[src/rtl/lfsr_uart_stream.sv]
`timescale 1ns/1ps
// rtl/lfsr_uart_stream.sv - Galois LFSR byte source driving a UART transmitter
// Optional even-parity bit per frame when LFSR_UART_PARITY_EN is defined.
module lfsr_uart_stream #(
   parameter int                LFSR_W  = 32,
   parameter logic [LFSR_W-1:0] TAPS    = 32'h80200003,
   parameter logic [LFSR_W-1:0] SEED    = 32'h00000001,
   parameter int                CLK_DIV = 104,
   parameter int                BURST_W = 16
) (
   input  logic               clk,
   input  logic               rst,
   input  logic               start,
   input  logic               stop,
   input  logic [BURST_W-1:0] burst_len,
   input  logic               reseed,
   input  logic [LFSR_W-1:0]  seed_val,
   output logic               tx,
   output logic               busy,
   output logic [7:0]         byte_out,
   output logic               byte_stb,
   output logic [BURST_W-1:0] sent_cnt,
   output logic               done
);

   localparam int                BAUD_W    = $clog2(CLK_DIV);
   localparam logic [BAUD_W-1:0] BAUD_LAST = BAUD_W'(CLK_DIV - 1);

   typedef enum logic [2:0] {
      IDLE   = 3'd0,
      LOAD   = 3'd1,
      START  = 3'd2,
      DATA   = 3'd3,
`ifdef LFSR_UART_PARITY_EN
      PARITY = 3'd4,
`endif
      STOP   = 3'd5
   } state_t;

   state_t             state, next_state;
   logic [LFSR_W-1:0]  lfsr;
   logic [BURST_W-1:0] burst_q;
   logic [BAUD_W-1:0]  baud_cnt;
   logic [2:0]         bit_cnt;
   logic               stop_q;
   logic               bit_end;
   logic               finish;

   assign busy    = (state != IDLE);
   assign bit_end = (baud_cnt == BAUD_LAST);
   // A stop arriving in the very last stop-bit cycle still ends the run.
   assign finish  = stop_q || stop || ((burst_q != '0) && (sent_cnt == burst_q));

   always_ff @(posedge clk) begin
      if (rst) begin
         state <= IDLE;
      end else begin
         state <= next_state;
      end
   end

   always_comb begin
      next_state = state;
      tx         = 1'b1;
      case (state)
         IDLE: begin
            if (start) next_state = LOAD;
         end
         LOAD: begin
            next_state = START;
         end
         START: begin
            tx = 1'b0;
            if (bit_end) next_state = DATA;
         end
         DATA: begin
            tx = byte_out[bit_cnt];
            if (bit_end && (bit_cnt == 3'd7)) begin
`ifdef LFSR_UART_PARITY_EN
               next_state = PARITY;
`else
               next_state = STOP;
`endif
            end
         end
`ifdef LFSR_UART_PARITY_EN
         PARITY: begin
            tx = ^byte_out;
            if (bit_end) next_state = STOP;
         end
`endif
         STOP: begin
            if (bit_end) next_state = finish ? IDLE : LOAD;
         end
         default: begin
            next_state = IDLE;
         end
      endcase
   end

   always_ff @(posedge clk) begin
      if (rst) begin
         lfsr     <= SEED;
         burst_q  <= '0;
         baud_cnt <= '0;
         bit_cnt  <= '0;
         stop_q   <= 1'b0;
         byte_out <= '0;
         byte_stb <= 1'b0;
         sent_cnt <= '0;
         done     <= 1'b0;
      end else begin
         byte_stb <= 1'b0;
         done     <= (state == STOP) && bit_end && finish;

         if (state == IDLE || state == LOAD || bit_end) begin
            baud_cnt <= '0;
         end else begin
            baud_cnt <= baud_cnt + 1'b1;
         end

         if (state != DATA) begin
            bit_cnt <= '0;
         end else if (bit_end) begin
            bit_cnt <= bit_cnt + 1'b1;
         end

         if (next_state == IDLE) begin
            stop_q <= 1'b0;
         end else if (stop && state != IDLE) begin
            stop_q <= 1'b1;
         end

         if (state == IDLE) begin
            if (start) begin
               burst_q  <= burst_len;
               sent_cnt <= '0;
            end else if (reseed) begin
               lfsr <= (seed_val == '0) ? SEED : seed_val;
            end
         end

         // Byte and strobe are registered together on entry to LOAD.
         if (next_state == LOAD) begin
            byte_out <= lfsr[7:0];
            byte_stb <= 1'b1;
         end

         if (state == LOAD) begin
            lfsr     <= (lfsr >> 1) ^ (lfsr[0] ? TAPS : '0);
            sent_cnt <= sent_cnt + 1'b1;
         end
      end
   end

endmodule

[config.mk]
export PLATFORM = asap7
export DESIGN_NAME = lfsr_uart_stream
export DESIGN_NICKNAME = d
export VERILOG_FILES = /design/src/rtl/lfsr_uart_stream.sv
export SDC_FILE = /design/constraint.sdc
export NUM_CORES = 1
export LEC_CHECK = 0
export BUFFER_PORTS_ARGS = -buffer_cell BUFx2_ASAP7_75t_R
export CELL_PAD_IN_SITES_DETAIL_PLACEMENT = 1
export CELL_PAD_IN_SITES_GLOBAL_PLACEMENT = 1
export CORE_MARGIN = 1.5
export CORE_UTILIZATION = 30
export CORNER = BC
export DETAILED_ROUTE_END_ITERATION = 8
export GPL_TIMING_DRIVEN = 0
export PLACE_DENSITY_LB_ADDON = 0.3
export SYNTH_ARGS = -nofsm -noshare
export SYNTH_HDL_FRONTEND = slang
export SYNTH_SLANG_ARGS = --single-unit
[constraint.sdc]
# times in ps, capacitances in fF
create_clock -name clk -period 210 [get_ports clk]
set_input_delay 42 -clock clk [delete_from_list [all_inputs] [get_ports clk]]
set_output_delay 42 -clock clk [all_outputs]
set_load 0.5 [all_outputs]
-- Yosys cells after proc, flatten, opt, wreduce, memory -nomap -nowiden
Cells that the tools add are included.
- register bits after elaboration: 88
- input bits: 53
- output and inout bits: 28
- add/subtract/negate cells: 3
- $lt $le $gt $ge: 1
- equal/unequal tests: 10
- mux-type cells: 19
- bitwise gates (word level): 1
- reduce and logical (&&, ||, !) cells: 23
- operator list (operator ; number):
    $mux 32 ; 6
    $mux 16 ; 3
    $logic_not 32->1 ; 1
    $xor 31x32->32 ; 1
    $add 16x1->16 const B ; 1
    $eq 16x16->1 ; 1
    $reduce_bool 16->1 ; 1
    $pmux 3 s5 ; 1
    $mux 3 ; 4
    $add 7x1->7 const B ; 1
    $eq 7x7->1 const B ; 1
    $eq 3x1->1 const B ; 2
    $eq 3x2->1 const B ; 2
    $eq 3x3->1 const B ; 2
    $logic_not 3->1 ; 2
    $reduce_bool 2->1 ; 3
    $reduce_or 2->1 ; 3
    $logic_and 1x1->1 ; 5
    $logic_or 1x1->1 ; 4
    $lt 3x4->1 const B ; 1
    $reduce_and 2->1 ; 2
    $add 3x1->3 const B ; 1
    $bmux 1 s3 ; 1
    $mux 1 ; 3
    5 further kinds ; 5

-- Longest topological paths before layout
Gate-level depths: netlist of the first run.
- depth after elaboration: 8
- gate-level depth with buffers: 8

-- Least setup slack after synthesis of the first run
No wires, ideal clock.
- kind: reg-to-reg
- start point: register sent_cnt[0]
- end point: register sent_cnt[15]
- setup time: 15.1 ps
- data arrival time: 226.4 ps
- data required time: 194.9 ps
- setup slack: -31.5 ps
- cell stages (with the launch flop): 7
- period minus slack after synthesis: 241.5 ps
- cells stage by stage: DFFHQNx1 OR3x1 OR5x1 OR5x1 OR4x1 NOR2x1 OA21x2
- word-level cells in the longest chain between the ends: 2
- RTL lines (item ; RTL line ; RTL):
    from (decl) ; 22 ; output logic [BURST_W-1:0] sent_cnt,
    from (signal assigned) ; 151 ; sent_cnt <= sent_cnt + 1'b1;
    $add 16x1->16 ; 151 ;
    $mux 16 ; 149 ; if (state == LOAD) begin
Every way passes these cells.
A chain may end at the register's enable or synchronous reset.

-- Worst setup path after layout of the first run
- start point: register bit_cnt[2]
- end point: output tx
- word-level cells in the longest chain between the ends: 3
- RTL lines (item ; RTL line ; RTL):
    from (decl) ; 44 ; logic [2:0] bit_cnt;
    from (signal assigned) ; 125 ; bit_cnt <= bit_cnt + 1'b1;
    $bmux 1 s3 ; 77 ; tx = byte_out[bit_cnt];
    $mux 1 (implied by the code) ; 77 ;
    $pmux 1 s2 ; 65 ; case (state)
    to (decl) ; 18 ; output logic tx,
Every way passes these cells. The select of a mux whose other input is x is not followed.

==> results of run 1 <==
where the power goes:
part,switching (uW),total (uW),internal (uW)
clock,251,498,248
sequential,31.1,710,679
combinational,143,299,156
placed cells by master, fill, tap and decap left out, types with 2 or more instances in the layout:
master      n
AND5x1      5
INVx1      71
OR2x2       6
NAND2x2     3
OA211x2    26
DFFHQNx2    5
INVx3       2
OR3x1      22
NAND2x1    38
OAI21x1     4
OA222x2    29
AND4x1      7
AND3x1     14
AOI21x1     7
BUFx6f      4
OR3x2       3
NOR2x1     35
AOI211x1    3
BUFx24      2
AO21x1     17
OR4x1      12
XOR2x2      2
BUFx3      29
OA21x2     12
XNOR2x2    19
DFFHQNx1   83
BUFx4       9
BUFx2     101
OR5x1       6
AOI221x1    8
INVx6       2
AND2x2     13
area by class of cell:
class	instances	area, sq um
plain buffers	29	2.32
clock buffers	11	1.79
clock inverters	5	0.700
fillers	1261	131
inverters	72	3.16
multi-input cells	297	33.9
flip-flops and latches	88	25.7
well taps	106	3.09
repair buffers	105	8.16
worst register-to-register path, stage by stage, from the launching register on:
cell,delay (ps)
DFFHQNx1,42
OR3x2,27
OR5x1,29
BUFx3,18
OR4x1,28
AO31x2,19
AO22x2,30
AOI221x1,16
logic make-up (layout without fill, tap and decap cells):
kind of cell | after synthesis | after routing | synth area share
flip-flops | 88 | 88 | 0.398
AND/OR/NAND/NOR | 168 | 168 | 0.238
XOR/XNOR | 21 | 21 | 0.0522
AO/OA/AOI/OAI | 108 | 108 | 0.227
buffers and inverters | 103 | 222 | 0.0855
through the flow:
stage	utilization	cell area, sq um	worst slack, ps	std cells	total power [uW]
after floorplan	-	64.6	-24.4	488	958
after global placement	0.351	73.4	-42.5	673	1020
after detailed placement	0.351	73.4	-41.8	673	1030
after CTS	0.376	78.7	-35.5	713	1520
after global routing	0.376	78.8	-45.5	713	1550
final	0.376	78.8	-37.0	713	1510
timing repair:
| item | 4_1_cts | 5_1_grt |
|---|---|---|
| hold buffers | 0 | 0 |
| setup endpoints to repair | 23 | 53 |
| gates resized for setup | 16 | 9 |
| pin swaps | 22 | 17 |
| setup buffers | 23 | 2 |
| cloned | 1 | 0 |
registers in the layout (all words and copies together), names as in the netlist:
signal / cells
baud_cnt: 7
bit_cnt: 3
burst_q: 16
byte_out: 8
byte_stb: 1
done: 1
lfsr: 32
sent_cnt: 16
state: 3
stop_q: 1
per-layer routing:
metal,part of all wire,track usage
M7,0,0
M6,0,0
M5,0.049,0.0253
M4,0.062,0.0166
M3,0.49,0.125
M2,0.40,0.137
worst max-delay path by stage:
| stage | end | slack [ps] | from | depth (start not counted) |
|---|---|---|---|---|
| after floorplan | sent_cnt[15] | -24 | sent_cnt[0] | 6 |
| after global placement | sent_cnt[15] | -42 | sent_cnt[0] | 6 |
| after detailed placement | sent_cnt[15] | -42 | sent_cnt[0] | 6 |
| after CTS | tx | -36 | bit_cnt[2] | 7 |
| after global routing | tx | -45 | bit_cnt[2] | 7 |
| final | tx | -37 | bit_cnt[2] | 7 |
==> metrics, run 1 <==
status=complete, but fails checks; violated checks=setup timing; # port buffers=79; Seq/Total Area, Yosys=0.398; first-pass GRT wire length=2.48 mm; VDD IR max=5250 uV; Setup TNS Final=-145 ps; crit path time final=247 ps; Async S/R FF share, synth=0; Static Leakage=0.0502 uW; CTS clock-pin slew for the worst setup and hold paths=21 ps; grt total ovfl=0; chip height=17.7 um; GRT Total Usage=0.0625; mean area per synthesized cell=0.132 sq um; CP Cell Sequence=BUFx6f -> NAND2x1 -> OA211x2 -> OR3x1 -> AND3x1 -> OR2x2 -> BUFx3; Post-synth top cells=88 x DFFHQNx1, 72 x INVx1, 41 x NAND2x1; clk buf depth=2; DR WL M4=99 um; DRC=0; Die ar.=312 sq um; top cells by area, synth=DFFHQNx1 40%, OA222x2 7.9%, NAND2x1 5.6%; power density over the cells=19100 mW/mm^2; Final Hold Violating Endpoints=0; r2r setup slk=-12 ps; Cells after Synth=488; peak fanout along the critical path=7; Crit. End Element=output pin; critical path class=register to output pin; Setup Viol. Count Final=15; Startpoint Class=register; DRT iter0 DRCs=185; Hold Slack=10.6 ps; die width=17.7 um; FF+latch count, synth=88; Achievable Freq=4050 MHz; synth warn=1; critical path's slowest cell=DFFHQNx1; M3 Routed Length=784 um; Final Max Slew Viols=0; Syn-to-layout area delta=22.2%; Avg Vias per Cell=6.91; Rows=53; Clock Latency Late Sink=49 ps; Worst Hold Path Cells=2; hold endpoint=burst_q[7]; RR Startpoint=baud_cnt[0]; CTS Buf Count=9; Post-Syn Nets=541; worst path buffer plus inverter count=2; Max Cap Viol=0; Worst Reg2Reg Path Length in Cells=7; CP top delay family=simple AND/OR/NAND/NOR gates; Hold Crit Class=input port to register; post-synthesis cell area=64.5 sq um; WP data required=168 ps; Ports=81; DP Wirelength=1.20 mm; gpl congestion=0.537; Yosys top cell by area=DFFHQNx1; H-tree depth=3; skew final=3.66 ps; Pre-antenna DRT Iters=4; vias=4930; Clock Root Buffer=BUFx4; M2 Wirelength=632 um; top-area cell type share of the netlist area=0.398; Hold Startpoint=burst_len[7]; # clock sinks=88; worst reg2reg path endpoint=byte_out[3]; crit share post-route=1.18; distinct cell type count of the synthesized netlist=27; RSZ-0062 raised after global routing=true; Synth Flop Type=DFFHQNx1; max_slew headroom=0.843; Setup WS post-layout=-37.0 ps; CORE AREA=209 sq um; largest net degree at the start of global routing=17; Ant. Diodes=0; Initial Util=0.308; slowest cell delay on critical path=45 ps; Routed WL per cell=2.23 um; Worst Max-Slew Pin Slew=50.2 ps; vias in the first global route=4939; fin nets=655; top-count cell post-synth=DFFHQNx1; share of layout cells above drive strength 1=0.453; final WL=1.59 mm; CTS tree=built; crit path DAT=205 ps; remaining antenna violation count=0
(Power assumes the default switching activity.)
==> run 2: changes to the inputs <==
- BUFFER_PORTS_ARGS: -buffer_cell BUFx2_ASAP7_75t_R -> -buffer_cell BUFx4_ASAP7_75t_R
==> run 2 against run 1 <==
Effect of this change: the flow still finishes with violations (setup timing); die area is the same; wire length decreased by 1.4%; sequential share of layout area is 0.95 points lower; largest power group unchanged; via count grew 0.83%; fmax is 0.86% higher; critical path depth unchanged; highest routed layer unchanged; first-iteration DRC count is 29% lower; register-to-register slack is essentially flat.
==> metrics, run 2 (synthesis results as in run 1) <==
final WL=1.57 mm (-1.4%); DP Wirelength=1.20 mm (about the same); CTS Buf Count=9 (unchanged); Clock Root Buffer=BUFx4; Ports=81 (unchanged); critical path's slowest cell=DFFHQNx1; CTS clock-pin slew for the worst setup and hold paths=22 ps (about the same); Clock Latency Late Sink=49 ps (about the same); flip-flop count of the largest register after layout=32 (unchanged); # port buffers=79 (unchanged); most common cell after layout, fill and taps aside=BUFx4; grt total ovfl=0 (unchanged); WP data required=168 ps (about the same); vias=4971 (+0.83%); slowest cell delay on critical path=44 ps (about the same); switching pwr=413 uW (-2.8%); Initial Util=0.308 (unchanged); Fillers=1247 (-1.1%); Internal=1140 uW (+5.1%); sequential fraction of design power=0.458 (-0.013); Post-Layout Cell Count=713 (unchanged); crit share post-route=1.17 (-0.0100); utilization after layout=0.387 (+0.0111); Routed WL per cell=2.20 um (-1.4%); violated checks=setup timing; vias in the first global route=4955 (+0.32%); Achievable Freq=4080 MHz (+0.86%); Switching Fraction=0.266 (-0.0155); Die ar.=312 sq um (unchanged); H-tree depth=3 (unchanged); status=complete, but fails checks; clk buf depth=2 (unchanged); peak fanout along the critical path=2 (-5); Rows=53 (unchanged); register with the most flip-flops=lfsr; DRT iter0 DRCs=132 (-29%); fin nets=655 (unchanged); crit path time final=245 ps (-2.11 ps); Regs by FF count=lfsr: 32 flops, burst_q: 16 flops, sent_cnt: 16 flops; skew final=3.74 ps (+0.0803 ps); Pre-antenna DRT Iters=3 (-1); Syn-to-layout area delta=25.8%; RSZ-0062 raised after global routing=true; crit path DAT=203 ps (-2 ps); Final Max Slew Viols=0 (unchanged); gpl congestion=0.541 (+0.86%); critical path class=register to output pin; GRT Total Usage=0.0610 (-0.00142); Hold Crit Class=input port to register; pre-CTS setup slack=-44.0 ps (-2.25 ps); Avg Vias per Cell=6.97 (+0.83%); Setup TNS Final=-127 ps (+18.2 ps); Startpoint Class=register; dpl cells=673 (unchanged); # clock sinks=88 (unchanged); Worst Reg2Reg Path Length in Cells=7 (unchanged); Setup Viol. Count Final=14 (-1); Final Hold Violating Endpoints=0 (unchanged); DRC=0 (unchanged); remaining antenna violation count=0 (unchanged); Gate power share=0.205 (+0.006); Static Leakage=0.0533 uW (+6.2%); leading cell types in the layout, fill and taps excluded=87 x BUFx4, 84 x DFFHQNx1, 71 x INVx1; Max Cap Viol=0 (unchanged); share of layout cells above drive strength 1=0.450 (-0.00329); clock power share=0.337 (+0.006); Setup WS post-layout=-34.9 ps (+2.11 ps); max_slew headroom=0.838 (-0.00563); Worst Hold Path Cells=2 (unchanged); power density over the cells=19100 mW/mm^2 (-0.10%); CP Cell Sequence=BUFx3 -> NAND2x1 -> OA211x2 -> OR3x1 -> AND3x1 -> OR2x2 -> BUFx6f; CTS tree=built; first-pass GRT wire length=2.44 mm (-1.9%); die width=17.7 um (unchanged); largest net degree at the start of global routing=16 (-1); Worst Max-Slew Pin Slew=52.0 ps (+1.80 ps); Crit. End Element=output pin; CORE AREA=209 sq um (unchanged); chip height=17.7 um (unchanged); VDD IR max=4210 uV (-20%); Ant. Diodes=0 (unchanged)
## run 2: changes by cell type in the layout (fill, tap and decap cells not counted), sizes merged
| cell | change |
|---|---|
| BUF | +2 |
| CKINVDC | -1 |
| INV | -1 |
## run 2: per-stage QoR
stage,cell area (sq um),total power [uW],hold WS [ps]
6_report,81.1,1550,16.0
5_1_grt,81.1,1590,13.3
4_1_cts,80.7,1560,14.2
3_5_place_dp,75.7,1040,43.1
3_3_place_gp,75.7,1040,43.1
2_1_floorplan,64.6,958,40.7
## run 2: metal layers
metal  global-route usage  wire (um)  share of wire  vias to the layer above
M1                      -          -              -                     1948
M2                  0.129        630           0.40                     2753
M3                  0.125        770           0.49                      205
M4                 0.0176         93          0.059                       65
M5                 0.0242         76          0.048                        0
M6                      0          0              0                        0
M7                      0          0              0                        -
## run 2: path summary, 6_finish.rpt
| path | startpoint | to | slack, ps |
|---|---|---|---|
| setup reg to reg | baud_cnt[0] | stop_q | -11 |
| hold reg to reg | byte_out[4] | byte_out[4] | 42 |
| setup / recovery | bit_cnt[2] | tx | -35 |
| hold / removal | burst_len[14] | burst_q[14] | 16 |
## run 2: cell type report
class	instances	area, sq um	share of cell area
buffer	28	2.36	0.0291
clock buffer	13	2.14	0.0264
clock inverter	3	0.292	0.00359
inverter	72	3.16	0.0390
multi-input combinational	297	33.8	0.417
sequential	88	25.7	0.317
tap	106	3.09	0.0381
timing repair buffer	106	10.6	0.130
## run 2: power groups by stage
stage / Combinational, uW / Sequential, uW / Clock, uW
after global routing: 332 / 713 / 545
after floorplan: 227 / 731 / 0
after detailed placement: 308 / 737 / 0
after CTS: 319 / 710 / 527
final: 318 / 710 / 522
after global placement: 305 / 736 / 0
## run 2: repair_timing
| item | in CTS | in global routing |
|---|---|---|
| setup endpoints to repair | 22 | 43 |
| pin swaps | 18 | 13 |
| resized for setup | 14 | 12 |
| hold buffers | 0 | 0 |
| setup buffers | 21 | 5 |
| gates cloned | 1 | 0 |
## run 2: worst max-delay path, delay by kind of cell, from the launching register on
family	cells	cell delay, ps
simple gates	4	55
buf+inv	2	29
flops	1	44
compound gates	1	26
==> run 3: changes to the inputs <==
- ABC_AREA: not set -> 1
==> run 3 against run 2 <==
Effect of this change: the run still ends with setup timing unresolved; final cell count rose by 16%; via count rose by 7.0%; wire length rose by 9.6%; worst hold slack got worse by 14 ps; combinational power rose by 15%; utilization fell by 2.0 points; first-iteration DRC count fell by 30%; critical path depth rose by 1.
==> metrics, run 3 <==
status=complete, but fails checks; violated checks=setup timing; Post-Syn Nets=657 (+21%); post-synthesis cell area=73.2 sq um (+13%); DP Wirelength=1.36 mm (+13%); first-pass GRT wire length=2.70 mm (+11%); vias=5320 (+7.0%); WP data required=168 ps (about the same); flip-flop count of the largest register after layout=32 (unchanged); skew final=3.95 ps (+0.210 ps); RSZ-0062 raised after global routing=true; Syn-to-layout area delta=20.2%; distinct cell type count of the synthesized netlist=35 (+30%); CP most frequent cell=OA21x2; Final Max Slew Viols=0 (unchanged); slowest cell delay on critical path=47 ps (+3 ps); Yosys top cell by area=DFFHQNx1; worst path buffer plus inverter count=2 (unchanged); Initial Util=0.306 (-0.00227); Regs by FF count=lfsr: 32 flops, burst_q: 16 flops, sent_cnt: 16 flops; Synth Flop Type=DFFHQNx1; Achievable Freq=4030 MHz (-1.4%); leading cell types in the layout, fill and taps excluded=93 x INVx1, 87 x BUFx4, 84 x DFFHQNx1; Final Cell Area=87.9 sq um (+8.4%); final WL=1.72 mm (+9.6%); top cells by area, synth=DFFHQNx1 35%, NAND2x1 7.5%, AO21x1 6.5%; register with the most flip-flops=lfsr; DR WL M4=108 um (+16%); GRT Total Usage=0.0604 (-0.000690); Startpoint Class=register; hold_buf cts=0 (unchanged); Async S/R FF share, synth=0 (unchanged); Cells after Synth=604 (+24%); Rows=57 (+7.5%); Post-synth top cells=95 x INVx1, 88 x DFFHQNx1, 63 x NAND2x1; utilization after layout=0.367 (-0.0201); power density over the cells=16700 mW/mm^2 (-12%); CORE AREA=239 sq um (+14%); CTS tree=built; DRT iter0 DRCs=92 (-30%); FF+latch count, synth=88 (unchanged); Clock Root Buffer=BUFx4; max_slew headroom=0.852 (+0.0139); Pre-antenna DRT Iters=2 (-1); clk buf depth=2 (unchanged); crit path DAT=206 ps (+3 ps); Worst Max-Slew Pin Slew=47.5 ps (-4.46 ps); peak fanout along the critical path=4 (+2); die width=18.6 um (+5.4%); Crit. End Element=output pin; vias in the first global route=5325 (+7.5%); crit share post-route=1.18 (+0.0162); synth warn=1 (unchanged); H-tree depth=3 (unchanged); most common cell after layout, fill and taps aside=INVx1; Ports=81 (unchanged); Avg Vias per Cell=6.46 (-7.4%); chip height=18.6 um (+5.4%); mean area per synthesized cell=0.121 sq um (-8.3%); Ant. Diodes=0 (unchanged); CTS Buf Count=9 (unchanged); critical path class=register to output pin; Post-DP Area=84.5 sq um (+12%); # clock sinks=88 (unchanged); Routed WL per cell=2.09 um (-5.2%); Final Hold Violating Endpoints=0 (unchanged); # port buffers=79 (unchanged); Clock Latency Late Sink=50 ps (about the same); share of layout cells above drive strength 1=0.396 (-0.0540); largest net degree at the start of global routing=16 (unchanged); top-area cell type share of the netlist area=0.351 (-0.0472); Setup WS post-layout=-38.3 ps (-3.40 ps); top-count cell post-synth=INVx1; Static Leakage=0.0577 uW (+8.3%); remaining antenna violation count=0 (unchanged); CP Cell Sequence=INVx2 -> OA21x2 -> OA21x2 -> AOI221x1 -> NAND2x1 -> AND2x2 -> AO21x1 -> BUFx4f; Hold Slack=2.11 ps (-13.9 ps); gpl congestion=0.546 (+0.91%); area of the multi-input gates=41.0 sq um (+21%); Die ar.=347 sq um (+11%); fin nets=758 (+16%); M3 Routed Length=804 um (+4.4%); DRC=0 (unchanged); critical path's slowest cell=DFFHQNx2; crit path time final=248 ps (+3.40 ps); VDD IR max=4360 uV (+3.6%); Register Area=25.7 sq um (unchanged); Setup Viol. Count Final=2 (-12); CTS clock-pin slew for the worst setup and hold paths=21 ps (about the same); CP top delay family=compound AO/OA/AOI/OAI gates; Max Cap Viol=0 (unchanged); Seq/Total Area, Yosys=0.351 (-0.0472); Fillers=1455 (+17%); grt total ovfl=0 (unchanged); M2 Wirelength=774 um (+23%); Hold Crit Class=input port to register
==> run 3: routing by layer <==
metal	track usage	up-vias	part of all wire
M7	0	-	0
M6	0	0	0
M5	0.0124	0	0.020
M4	0.0196	36	0.063
M3	0.121	206	0.47
M2	0.141	2910	0.45
M1	-	2168	-
==> run 3: per-stage QoR <==
step | TNS, ps | setup WS (ps) | instances | power [uW]
after floorplan | 0 | 9.03 | 604 | 1000
after global placement | -28.0 | -4.86 | 797 | 1080
after detailed placement | -50.4 | -7.86 | 797 | 1080
after CTS | -47.9 | -42.7 | 818 | 1480
after global routing | -64.8 | -46.9 | 824 | 1520
final | -42.3 | -38.3 | 824 | 1470
==> run 3: path summary, 6_finish.rpt <==
check / depth (start not counted) / endpoint / slack [ps] / start
worst max register to register: 9 / byte_out[5] / 6 / state[0]
worst max-delay path: 8 / tx / -38 / bit_cnt[0]
worst min-delay path: 2 / byte_out[6] / 2 / rst
worst min register to register: 2 / stop_q / 45 / stop_q
==> run 3: layout make-up <==
| class | count | share of cell area |
|---|---|---|
| Sequential cell | 88 | 0.293 |
| Multi-Input combinational cell | 390 | 0.467 |
| Tap cell | 114 | 0.0378 |
| Inverter | 99 | 0.0517 |
| Buffer | 27 | 0.0247 |
| Clock buffer | 11 | 0.0144 |
| Timing Repair Buffer | 90 | 0.105 |
| Clock inverter | 5 | 0.00746 |
==> run 3: cell families after synthesis <==
kind of cell	synth area share
AOI/OAI and AO/OA	0.228
xor gates and xnor gates	0.0438
buffers and inverters	0.0905
and+or+nand+nor	0.287
DFF	0.351
==> run 3: timing repair <==
item                                    CTS  global route
pin swaps                                 2             6
gates resized for setup                   6             8
setup buffers                             5             6
gates cloned                              0             0
endpoints found under the setup margin   10            39
==> run 3: report_power, final <==
| part | leakage, uW | total, uW | internal, uW | switching [uW] |
|---|---|---|---|---|
| Combinational | 0.0418 | 366 | 184 | 183 |
| Clock | 0.00134 | 403 | 163 | 240 |
| Sequential | 0.0145 | 701 | 675 | 26.5 |
